File: src/rtl/mult_share_sched.sv
// mult_share_sched: two-client round-robin scheduler around one shared
// shift-add unsigned multiplier (load, N add/shift pairs, done pulse).
module mult_share_sched #(
  parameter int N = 8
) (
  input  logic           clk,
  input  logic           rst,
  input  logic           req0,
  input  logic [N-1:0]   a0,
  input  logic [N-1:0]   b0,
  input  logic           req1,
  input  logic [N-1:0]   a1,
  input  logic [N-1:0]   b1,
  output logic           busy,
  output logic           gnt0,
  output logic           gnt1,
  output logic [2*N-1:0] product,
  output logic           done0,
  output logic           done1
);
  localparam int PW = $clog2(N + 1);

  typedef enum logic [3:0] {
    S_IDLE  = 4'b0001,
    S_ADD   = 4'b0010,
    S_SHIFT = 4'b0100,
    S_DONE  = 4'b1000
  } state_t;

  state_t        r_state;
  logic [N-1:0]  r_b;
  logic [N-1:0]  r_a;
  logic [N-1:0]  r_q;
  logic          r_c;
  logic [PW-1:0] r_p;
  logic          r_owner;
  logic          r_last;

  logic          w_any;
  logic          w_win;
  logic [N-1:0]  w_a_sel;
  logic [N-1:0]  w_b_sel;
  logic [N:0]    w_sum;

  assign w_any   = req0 | req1;
  // On a tie the client that was not served most recently wins.
  assign w_win   = (req0 & req1) ? ~r_last : req1;
  assign w_a_sel = w_win ? a1 : a0;
  assign w_b_sel = w_win ? b1 : b0;
  assign w_sum   = {1'b0, r_a} + {1'b0, r_b};

  // Scheduler FSM and shift-add datapath.
  always_ff @(posedge clk or posedge rst) begin
    if (rst) begin
      r_state <= S_IDLE;
      r_b     <= '0;
      r_a     <= '0;
      r_q     <= '0;
      r_c     <= 1'b0;
      r_p     <= '0;
      r_owner <= 1'b0;
      r_last  <= 1'b1;
    end else begin
      case (r_state)
        S_IDLE: begin
          if (w_any) begin
            r_owner <= w_win;
            r_b     <= w_a_sel;
            r_q     <= w_b_sel;
            r_a     <= '0;
            r_c     <= 1'b0;
            r_p     <= PW'(N);
            r_state <= S_ADD;
          end else begin
            r_state <= S_IDLE;
          end
        end
        S_ADD: begin
          if (r_q[0]) begin
            {r_c, r_a} <= w_sum;
          end else begin
            r_c <= r_c;
          end
          r_p     <= r_p - PW'(1);
          r_state <= S_SHIFT;
        end
        S_SHIFT: begin
          {r_c, r_a, r_q} <= {1'b0, r_c, r_a, r_q[N-1:1]};
          r_state         <= (r_p == '0) ? S_DONE : S_ADD;
        end
        S_DONE: begin
          r_last  <= r_owner;
          r_state <= S_IDLE;
        end
        default: begin
          r_state <= S_IDLE;
        end
      endcase
    end
  end

  assign busy    = (r_state != S_IDLE);
  assign gnt0    = busy & ~r_owner;
  assign gnt1    = busy & r_owner;
  assign product = {r_a, r_q};
  assign done0   = (r_state == S_DONE) & ~r_owner;
  assign done1   = (r_state == S_DONE) & r_owner;

endmodule

File: config.mk
export PLATFORM = ihp-sg13g2
export DESIGN_NAME = mult_share_sched
export DESIGN_NICKNAME = d
export VERILOG_FILES = /design/src/rtl/mult_share_sched.sv
export SDC_FILE = /design/constraint.sdc
export NUM_CORES = 1
export LEC_CHECK = 0
export CORE_MARGIN = 17
export CORE_UTILIZATION = 60
export CTS_BUF_LIST = sg13g2_buf_8 sg13g2_buf_16
export CTS_CLUSTER_SIZE = 4
export DETAILED_ROUTE_END_ITERATION = 8
export DONT_BUFFER_PORTS = 1
export PLACE_DENSITY = 0.81
export SYNTH_ARGS = -nofsm -noshare
export SYNTH_HDL_FRONTEND = slang
export SYNTH_SLANG_ARGS = --single-unit
export TNS_END_PERCENT = 20
File: constraint.sdc
create_clock -name clk -period 2.2 [get_ports clk]
set_clock_uncertainty 0.1 [all_clocks]
set_input_delay 0.22 -clock clk [delete_from_list [all_inputs] [get_ports clk]]
set_output_delay 0.22 -clock clk [all_outputs]
set_load 0.05 [all_outputs]
==> results of run 1 <==
synth_stat cells (all sizes together), types with 4 or more instances:
cell / count / share of area
nand3: 9 / 0.023
dfrbpq: 35 / 0.48
a21oi: 24 / 0.061
xnor2: 6 / 0.024
buf: 10 / 0.021
nor3: 9 / 0.025
inv: 13 / 0.020
nor2: 24 / 0.051
nand2: 20 / 0.041
and2: 19 / 0.048
xor2: 4 / 0.016
o21ai: 32 / 0.081
a22oi: 18 / 0.055
worst paths after layout:
kind | endpoint | slack [ns] | cells past startpoint
min in group asynchronous | r_a[7] | 0.19 | 1
hold reg to reg | r_p[2] | 0.19 | 1
setup reg to reg | r_a[6] | 0.54 | 8
max in group asynchronous | r_q[5] | 1.32 | 3
setup / recovery | r_a[6] | 0.54 | 8
hold / removal | r_q[1] | 0.1 | 2
sequential cells by signal (all words and copies together), names as in the netlist:
| name | cells |
|---|---|
| r_a | 8 |
| r_b | 8 |
| r_c | 1 |
| r_last | 1 |
| r_owner | 1 |
| r_p | 4 |
| r_q | 8 |
| r_state | 4 |
metal layers:
metal	track usage	share of wire	up-vias
Metal3	0.1186	0.44	24
Metal4	0	0.015	0
Metal1	-	-	904
Metal2	0.2046	0.54	735
Metal5	0	0	-
cell type report:
| type | instances | area [um2] |
|---|---|---|
| Clock buffer | 9 | 212.3 |
| Inverter | 13 | 70.76 |
| Sequential cell | 35 | 1715 |
| Fill cell | 263 | 1638 |
| Multi-Input combinational cell | 181 | 1722 |
| Clock inverter | 5 | 27.22 |
| Timing Repair Buffer | 18 | 130.6 |
kinds of logic (layout without fill, tap and decap cells):
kind of cell	count (synthesis)	in the layout
compound gates	79	79
simple gates	90	90
buf+inv	23	45
xor+xnor	10	10
mux	2	2
flops	35	35
worst max-delay path: stages, from the launching register on:
cell and delay (ns):
dfrbpq_1 0.33, a22oi_1 0.19, nor2_2 0.09, a221oi_1 0.22, nand3_1 0.19, o21ai_1 0.16, a221oi_1 0.11, a21oi_1 0.08
a22oi_1 0.06
power by group through the flow:
stage / Sequential [mW] / Combinational, mW / Clock [mW]
after global routing: 1.64 / 0.796 / 0.516
after detailed placement: 1.62 / 0.696 / 0
final: 1.61 / 0.704 / 0.484
after global placement: 1.61 / 0.674 / 0
after CTS: 1.62 / 0.702 / 0.488
after floorplan: 1.55 / 0.574 / 0
==> results.yml, run 1 <==
timing:
  fin_crit_sh: 0.7550
  drv_fanout: 0
  fin_ws_ns: 0.5391
  fin_setup_tns_ns: 0
  hold_viol_final: 0
  setup_viol: 0
  worstMarginPinSlew_ns: 0.4698
  final_max_slew_viol_count: 0
  min_period_ns: 1.661
  rsz0062_at_grt: "false"
  slew_headroom: 0.8126
  whs_ns: 0.09534
  fmax_mhz: 602.1
clocking:
  cts_tree: "done"
  path_clk_slew_ns: 0.03
  cts_sinks: 35
  cts.htree.levels: 3
  cts_hold_buf: 0
  postCtsSetupBuffers: 0
  cts_inserted_buffers: 9
  cts-resized-gates: 0
  insertion_delay_ns: 0.17
  cts_max_path_buffers: 2
  clock-root-buffer: "buf_8"
final_layout:
  postLayoutCellArea_mm2: 0.003877
  fin_cells: 261
  syn2layout_area_growth_pct: 8.202
  nNetsFinal: 294
  final_common_cell: "dfrbpq_1"
  n_antenna_cell: 0
  fin_util: 0.7030
  drive_gt1_frac: 0.04981
  mostFrequentLayoutCells: "35 x dfrbpq_1, 32 x o21ai_1, 24 x a21oi_1"
pwr:
  ir_worst_vdd_v: 0.006387
  powerDensity_mw_per_mm2: 721.6
  p_sw_frac: 0.3638
  clock_power_share: 0.173
  leakagePower_nw: 122.7
  total_power_mw: 2.798
  comb_power_share: 0.252
  switching_power_mw: 1.018
  intPower_mw: 1.780
  seqPwrFrac: 0.576
job:
  maxCapViolCount: 0
logic_synthesis:
  synthMuxAreaShare: 0.01013
  synthSimpleGateAreaFrac: 0.2147
  synth_comb_area_leader: "compound AO/OA/AOI/OAI gates"
  synth_fp_nets: 275
  synth_compound_area_frac: 0.2150
  syn_avg_cell_area_um2: 14.99
  ys_ff_latch: 35
  yosysUniqueCellTypes: 24
  syn_area_mm2: 0.003583
  ys_warn_count: 1
  netlist_instances: 239
  synthXorXnorAreaFrac: 0.04051
  ys_seq_area_frac: 0.4786
  synth_flop_cell: "dfrbpq_1"
global_routing:
  antenna_found_initial: 0
  grt_usage: 0.07814
  grt_pass1_wl_um: 10530
  grt_max_degree: 9
  grt.overflow.total: 0
  grt_pass1_vias: 1658
detailed_routing:
  ant_nets: 0
  via_per_inst: 6.372
  drcViolationCount: 0
  dr_total_vias: 1663
  wl_per_cell_um: 25.32
  metal2_length_um: 3589
  wl_um: 6609
  wl_metal4_um: 100
  drtPass1Iterations: 4
  wl_metal3_um: 2919
  drt_iter0_drc: 107
setup_path:
  worstReg2RegStart: "r_a[1]"
  timing.setup.critical_path_class: "reg -> reg"
  start_kind: "flip-flop"
  crit_fanout: 6
  end_kind: "flip-flop"
  critPathLaunch: "r_a[1]"
  arrival_ns: 1.61
  cp.required_ns: 2.15
die:
  fp.dieW_um: 111.3
  io_pins: 57
  n_tap_cell: 0
  rows: 19
  die_h_um: 111.3
  core-area_mm2: 0.005516
  die_area_mm2: 0.01238
  start_util: 0.6497
placed_design:
  dpl.hpwl_um: 5111
  dp.cells: 247
  post-place-ws_ns: 0.5405
  io_buffers: 0
  placed_area_mm2: 0.003638
  place.gp.congestion: 0.5151
worst_hold_path:
  hold_path_class: "in -> reg"
  hp-start: "b0[1]"
status:
  outcome: "completed"
Note: power is estimated with default switching activity, not from simulation.
==> inputs of run 2 (changes only) <==
--- a/config.mk
+++ b/config.mk
@@ -6,12 +6,12 @@
 export NUM_CORES = 1
 export LEC_CHECK = 0
 export CORE_MARGIN = 17
-export CORE_UTILIZATION = 60
+export CORE_UTILIZATION = 56
 export CTS_BUF_LIST = sg13g2_buf_8 sg13g2_buf_16
 export CTS_CLUSTER_SIZE = 4
 export DETAILED_ROUTE_END_ITERATION = 8
 export DONT_BUFFER_PORTS = 1
-export PLACE_DENSITY = 0.81
+export PLACE_DENSITY = 0.79
 export SYNTH_ARGS = -nofsm -noshare
 export SYNTH_HDL_FRONTEND = slang
 export SYNTH_SLANG_ARGS = --single-unit
==> constraint.sdc (replaced) <==
create_clock -name clk -period 1.38 [get_ports clk]
set_clock_uncertainty 0.1 [all_clocks]
set_input_delay 0.138 -clock clk [delete_from_list [all_inputs] [get_ports clk]]
set_output_delay 0.138 -clock clk [all_outputs]
set_load 0.05 [all_outputs]
==> results.yml, run 2 (synthesized netlist as in run 1, its figures left out) <==
final_layout:
  syn2layout_area_growth_pct: 14.53
  mostFrequentLayoutCells: "43 x buf_1, 32 x o21ai_1, 29 x dfrbpq_1"
  drive_gt1_frac: 0.07639
  postLayoutCellArea_mm2: 0.004104
  n_antenna_cell: 0
  fin_util: 0.6813
  nFillCells: 303
  reg_top3: "r_a x8, r_b x8, r_q x8"
  fin_cells: 288
  final_common_cell: "buf_1"
  nNetsFinal: 321
detailed_routing:
  dr_total_vias: 1706
  wl_per_cell_um: 22.78
  drtPass1Iterations: 4
  ant_nets: 0
  via_per_inst: 5.924
  drt_iter0_drc: 83
  wl_um: 6561
  drcViolationCount: 0
timing:
  fmax_mhz: 717.1
  rsz0062_at_grt: "true"
  hold_viol_final: 0
  final_max_slew_viol_count: 0
  min_period_ns: 1.395
  slew_headroom: 0.8779
  drv_fanout: 0
  setup_viol: 3
  fin_crit_sh: 1.011
  whs_ns: 0.01279
  fin_ws_ns: -0.01460
  worstMarginPinSlew_ns: 0.3061
clocking:
  insertion_delay_ns: 0.17
  path_clk_slew_ns: 0.03
  cts_inserted_buffers: 9
  cts_tree: "done"
  cts_hold_buf: 0
  clock-root-buffer: "buf_8"
  cts.htree.levels: 3
  cts_sinks: 35
  cts_max_path_buffers: 2
die:
  rows: 20
  die_area_mm2: 0.01299
  die_h_um: 114.0
  io_pins: 57
  fp.dieW_um: 114.0
  n_tap_cell: 0
  start_util: 0.5949
  core-area_mm2: 0.006024
global_routing:
  antenna_found_initial: 0
  grt_pass1_wl_um: 10220
  grt_max_degree: 9
  grt_pass1_vias: 1718
  grt.overflow.total: 0
  grt_usage: 0.07242
worst_hold_path:
  hold_path_class: "in -> reg"
setup_path:
  timing.setup.critical_path_class: "reg -> reg"
  start_kind: "flip-flop"
  crit_fanout: 3
  cp.required_ns: 1.32
  end_kind: "flip-flop"
  arrival_ns: 1.34
placed_design:
  dp.cells: 270
  placed_area_mm2: 0.003832
  io_buffers: 0
  place.gp.congestion: 0.5165
  dpl.hpwl_um: 5308
status:
  outcome: "finished, violations left"
  violations: "negative setup slack"
pwr:
  powerDensity_mw_per_mm2: 1119
  ir_worst_vdd_v: 0.01420
  leakagePower_nw: 142.8
job:
  maxCapViolCount: 0
==> run 2: repair_timing <==
| action | in CTS | in global routing |
|---|---|---|
| setup buffers | 0 | 4 |
| setup endpoints to repair | 0 | 9 |
| resized for setup | 0 | 2 |
==> run 2: worst paths after layout <==
path	from	to	slack [ns]	depth (start not counted)
worst min-delay path	b0[3]	r_q[3]	0.01	2
worst min register to register	r_p[2]	r_p[2]	0.20	1
worst max register to register	r_b[1]	r_a[7]	-0.01	9
worst max-delay path	r_b[1]	r_a[7]	-0.01	9
min in group asynchronous	rst	r_p[0]	0.15	1
max in group asynchronous	rst	r_last	0.74	2
==> run 2: critical path, stage by stage, from the launching register on <==
cell      delay [ns]
dfrbpq_2        0.19
a22oi_1         0.13
nor2_2          0.08
a221oi_1        0.18
buf_1           0.12
nand3_1         0.07
nand3_1         0.10
xor2_1          0.13
a21oi_1         0.08
o21ai_1         0.09
==> run 2: final cells by class <==
| class | count | area (um2) | share of cell area |
|---|---|---|---|
| clock buffers | 9 | 212.3 | 0.05172 |
| clock inverters | 5 | 27.22 | 0.006631 |
| inverters | 13 | 72.58 | 0.01768 |
| multi-input cells | 181 | 1722 | 0.4195 |
| flip-flops and latches | 35 | 1725 | 0.4204 |
| repair buffers | 45 | 344.7 | 0.08400 |
==> run 2: power by group <==
part           total, mW  switching, mW  internal [mW]
logic               1.47          0.974          0.498
registers           2.35          0.396           1.96
clock network      0.768          0.279          0.489
==> run 2: per-layer routing <==
| metal | GRT usage | up-vias | routed length, um |
|---|---|---|---|
| Metal1 | - | 961 | - |
| Metal2 | 0.1736 | 719 | 3511 |
| Metal3 | 0.1219 | 26 | 2952 |
| Metal4 | 0 | 0 | 98 |
| Metal5 | 0 | - | 0 |
==> run 2: through the flow <==
stage / total power, mW / TNS, ns / setup slack, ns
after floorplan: 3.403 / 0 / 0.0002208
after global placement: 3.774 / 0 / 0.07023
after detailed placement: 3.812 / 0 / 0.01950
after CTS: 4.580 / 0 / 0.008758
after global routing: 4.849 / -0.5444 / -0.1190
final: 4.593 / -0.02780 / -0.01460
==> inputs of run 3 (changes only) <==
--- a/config.mk
+++ b/config.mk
@@ -5,6 +5,7 @@
 export SDC_FILE = /design/constraint.sdc
 export NUM_CORES = 1
 export LEC_CHECK = 0
+export ABC_AREA = 1
 export CORE_MARGIN = 17
 export CORE_UTILIZATION = 56
 export CTS_BUF_LIST = sg13g2_buf_8 sg13g2_buf_16
==> results.yml, run 3 <==
die:
  io_pins: 57
  core-area_mm2: 0.005988
  n_tap_cell: 0
  die_area_mm2: 0.01298
  fp.dieW_um: 113.9
  start_util: 0.5973
  rows: 20
  die_h_um: 113.9
setup_path:
  cp.required_ns: 1.32
  path_common_cell: "nand2_2"
  reg2reg_slack_ns: 0.0006
  crit_path_top_delay_cell: "dfrbpq_1"
  rr_worst_depth: 14
  worstReg2RegStart: "r_a[0]"
  start_kind: "flip-flop"
  timing.setup.critical_path_class: "reg -> reg"
  crit_chain: "nand2_2 > o21ai_1 > nand2_1 > nand2_2 > nand2_2 > nand2_2 > nand2_2 > nand2_2 > nand2_2 > nand2_2 > nand2_2 > nand3_1 > nand3_1 > a21oi_1"
  cpPeakStageDelay_ns: 0.20
  arrival_ns: 1.32
  end_kind: "flip-flop"
  r2r-end: "r_a[7]"
  crit_fanout: 3
final_layout:
  nFillCells: 291
  nNetsFinal: 336
  drive_gt1_frac: 0.1551
  mostFrequentLayoutCells: "34 x nand2_1, 33 x buf_1, 32 x inv_1"
  syn2layout_area_growth_pct: 18.77
  n_antenna_cell: 0
  fin_cells: 303
  final_common_cell: "nand2_1"
  reg_top3: "r_a x8, r_b x8, r_q x8"
timing:
  slew_headroom: 0.8894
  fmax_mhz: 725.0
  setup_viol: 0
  rsz0062_at_grt: "true"
  final_max_slew_viol_count: 0
  fin_crit_sh: 0.9995
  drv_fanout: 0
  hold_viol_final: 0
  min_period_ns: 1.379
  fin_setup_tns_ns: 0
  worstMarginPinSlew_ns: 0.2774
logic_synthesis:
  synth_top_area_cell: "dfrbpq_1"
  ys_seq_area_frac: 0.4795
  ys_warn_count: 1
  netlist_instances: 249
  yosysUniqueCellTypes: 24
  synth_fp_nets: 285
  synth.area.top_cells: "dfrbpq_1 48%, nand2_1 7.1%, o21ai_1 6.1%"
  synth_top_cells_by_count: "35 x dfrbpq_1, 35 x nand2_1, 27 x inv_1, 24 x o21ai_1, 23 x a21oi_1"
  syn_area_mm2: 0.003576
  synth_flop_cell: "dfrbpq_1"
  ys_ff_latch: 35
  synth.top_cell.area_share: 0.4795
  syn_avg_cell_area_um2: 14.36
worst_hold_path:
  hold_path_class: "in -> reg"
  hp-start: "a0[6]"
  hold_depth: 2
  holdPathEnd: "r_b[6]"
detailed_routing:
  drt_iter0_drc: 106
  via_per_inst: 6.026
  dr_total_vias: 1826
  metal2_length_um: 4301
  drcViolationCount: 0
  drtPass1Iterations: 4
  wl_metal3_um: 2856
  wl_metal4_um: 182
  wl_um: 7340
  wl_per_cell_um: 24.22
  ant_nets: 0
clocking:
  cts_tree: "done"
  cts_inserted_buffers: 9
  path_clk_slew_ns: 0.03
  cts_sinks: 35
  cts_max_path_buffers: 2
  clock-root-buffer: "buf_8"
  cts.htree.levels: 3
  insertion_delay_ns: 0.17
pwr:
  switching_power_mw: 1.938
  leakagePower_nw: 135.2
  powerDensity_mw_per_mm2: 1207
  seqPwrFrac: 0.467
  comb_power_share: 0.384
  p_sw_frac: 0.3781
  clock_power_share: 0.149
  ir_worst_vdd_v: 0.01005
  intPower_mw: 3.188
placed_design:
  dp.cells: 273
  place.gp.congestion: 0.4869
  io_buffers: 0
  dpl.hpwl_um: 5392
global_routing:
  grt_pass1_wl_um: 11300
  grt.overflow.total: 0
  grt_usage: 0.08090
  grt_pass1_vias: 1771
  antenna_found_initial: 0
  grt_max_degree: 9
status:
  outcome: "completed"
job:
  maxCapViolCount: 0
## run 3: what timing repair did
item,CTS,global route
hold endpoints to repair,8,0
resized for setup,0,14
setup buffers,0,8
hold buffers,8,0
setup endpoints to repair,0,14
## run 3: layout make-up
class	instances	area [um2]	share of cell area
flip-flops and latches	35	1722	0.4054
multi-input cells	173	1624	0.3823
repair buffers	51	486.3	0.1145
clock buffers	9	212.3	0.04998
inverters	30	176.0	0.04144
clock inverters	5	27.22	0.006408
## run 3: cells by family (layout without fill, tap and decap cells)
logic type | after synthesis | count (layout) | share of synthesized area
buf+inv | 41 | 95 | 0.07510
compound gates | 64 | 64 | 0.1724
simple gates | 104 | 104 | 0.2527
flops | 35 | 35 | 0.4795
xor+xnor | 5 | 5 | 0.02030
## run 3: per-layer routing
metal / GRT usage / vias to the layer above / share of wire
Metal5: 0 / - / 0
Metal1: - / 958 / -
Metal2: 0.2258 / 829 / 0.59
Metal3: 0.1116 / 39 / 0.39
Metal4: 0 / 0 / 0.025
## run 3: worst max-delay path by stage
stage / depth (start not counted) / start / endpoint / slack (ns)
2_1_floorplan: 11 / r_state[3] / r_a[1] / -0.11
5_1_grt: 14 / r_a[0] / r_a[7] / -0.07
6_report: 14 / r_a[0] / r_a[7] / 0.0006
4_1_cts: 11 / r_state[0] / r_a[1] / 0.009
3_5_place_dp: 11 / r_state[0] / r_a[1] / 0.03
3_3_place_gp: 11 / r_state[0] / r_a[1] / 0.09
## run 3: power by group through the flow
stage | registers, mW | clock network, mW | logic [mW]
floorplan | 2.54 | 0 | 1.22
global placement | 2.39 | 0 | 1.72
detailed placement | 2.40 | 0 | 1.77
CTS | 2.39 | 0.771 | 1.80
global route | 2.44 | 0.821 | 2.17
finish | 2.39 | 0.765 | 1.97
## run 3: through the flow
| stage | cell area (um2) | power [mW] | hold WS [ns] | worst slack (ns) | util |
|---|---|---|---|---|---|
| finish | 4248 | 5.126 | 0.01213 | 0.0006343 | 0.7094 |
| global route | 4248 | 5.423 | 0.02930 | -0.07139 | 0.7094 |
| CTS | 4146 | 4.965 | 0.004479 | 0.008518 | 0.6924 |
| detailed placement | 3776 | 4.169 | 0.1531 | 0.03460 | 0.6306 |
| global placement | 3776 | 4.101 | 0.1473 | 0.09305 | 0.6306 |
| floorplan | 3603 | 3.761 | 0.1461 | -0.1138 | - |
## run 3: worst max-delay path, delay by kind of cell (launching register included)
kind | cells | cell delay (ns)
and+or+nand+nor | 12 | 0.75
DFF | 1 | 0.20
AOI/OAI and AO/OA | 2 | 0.23
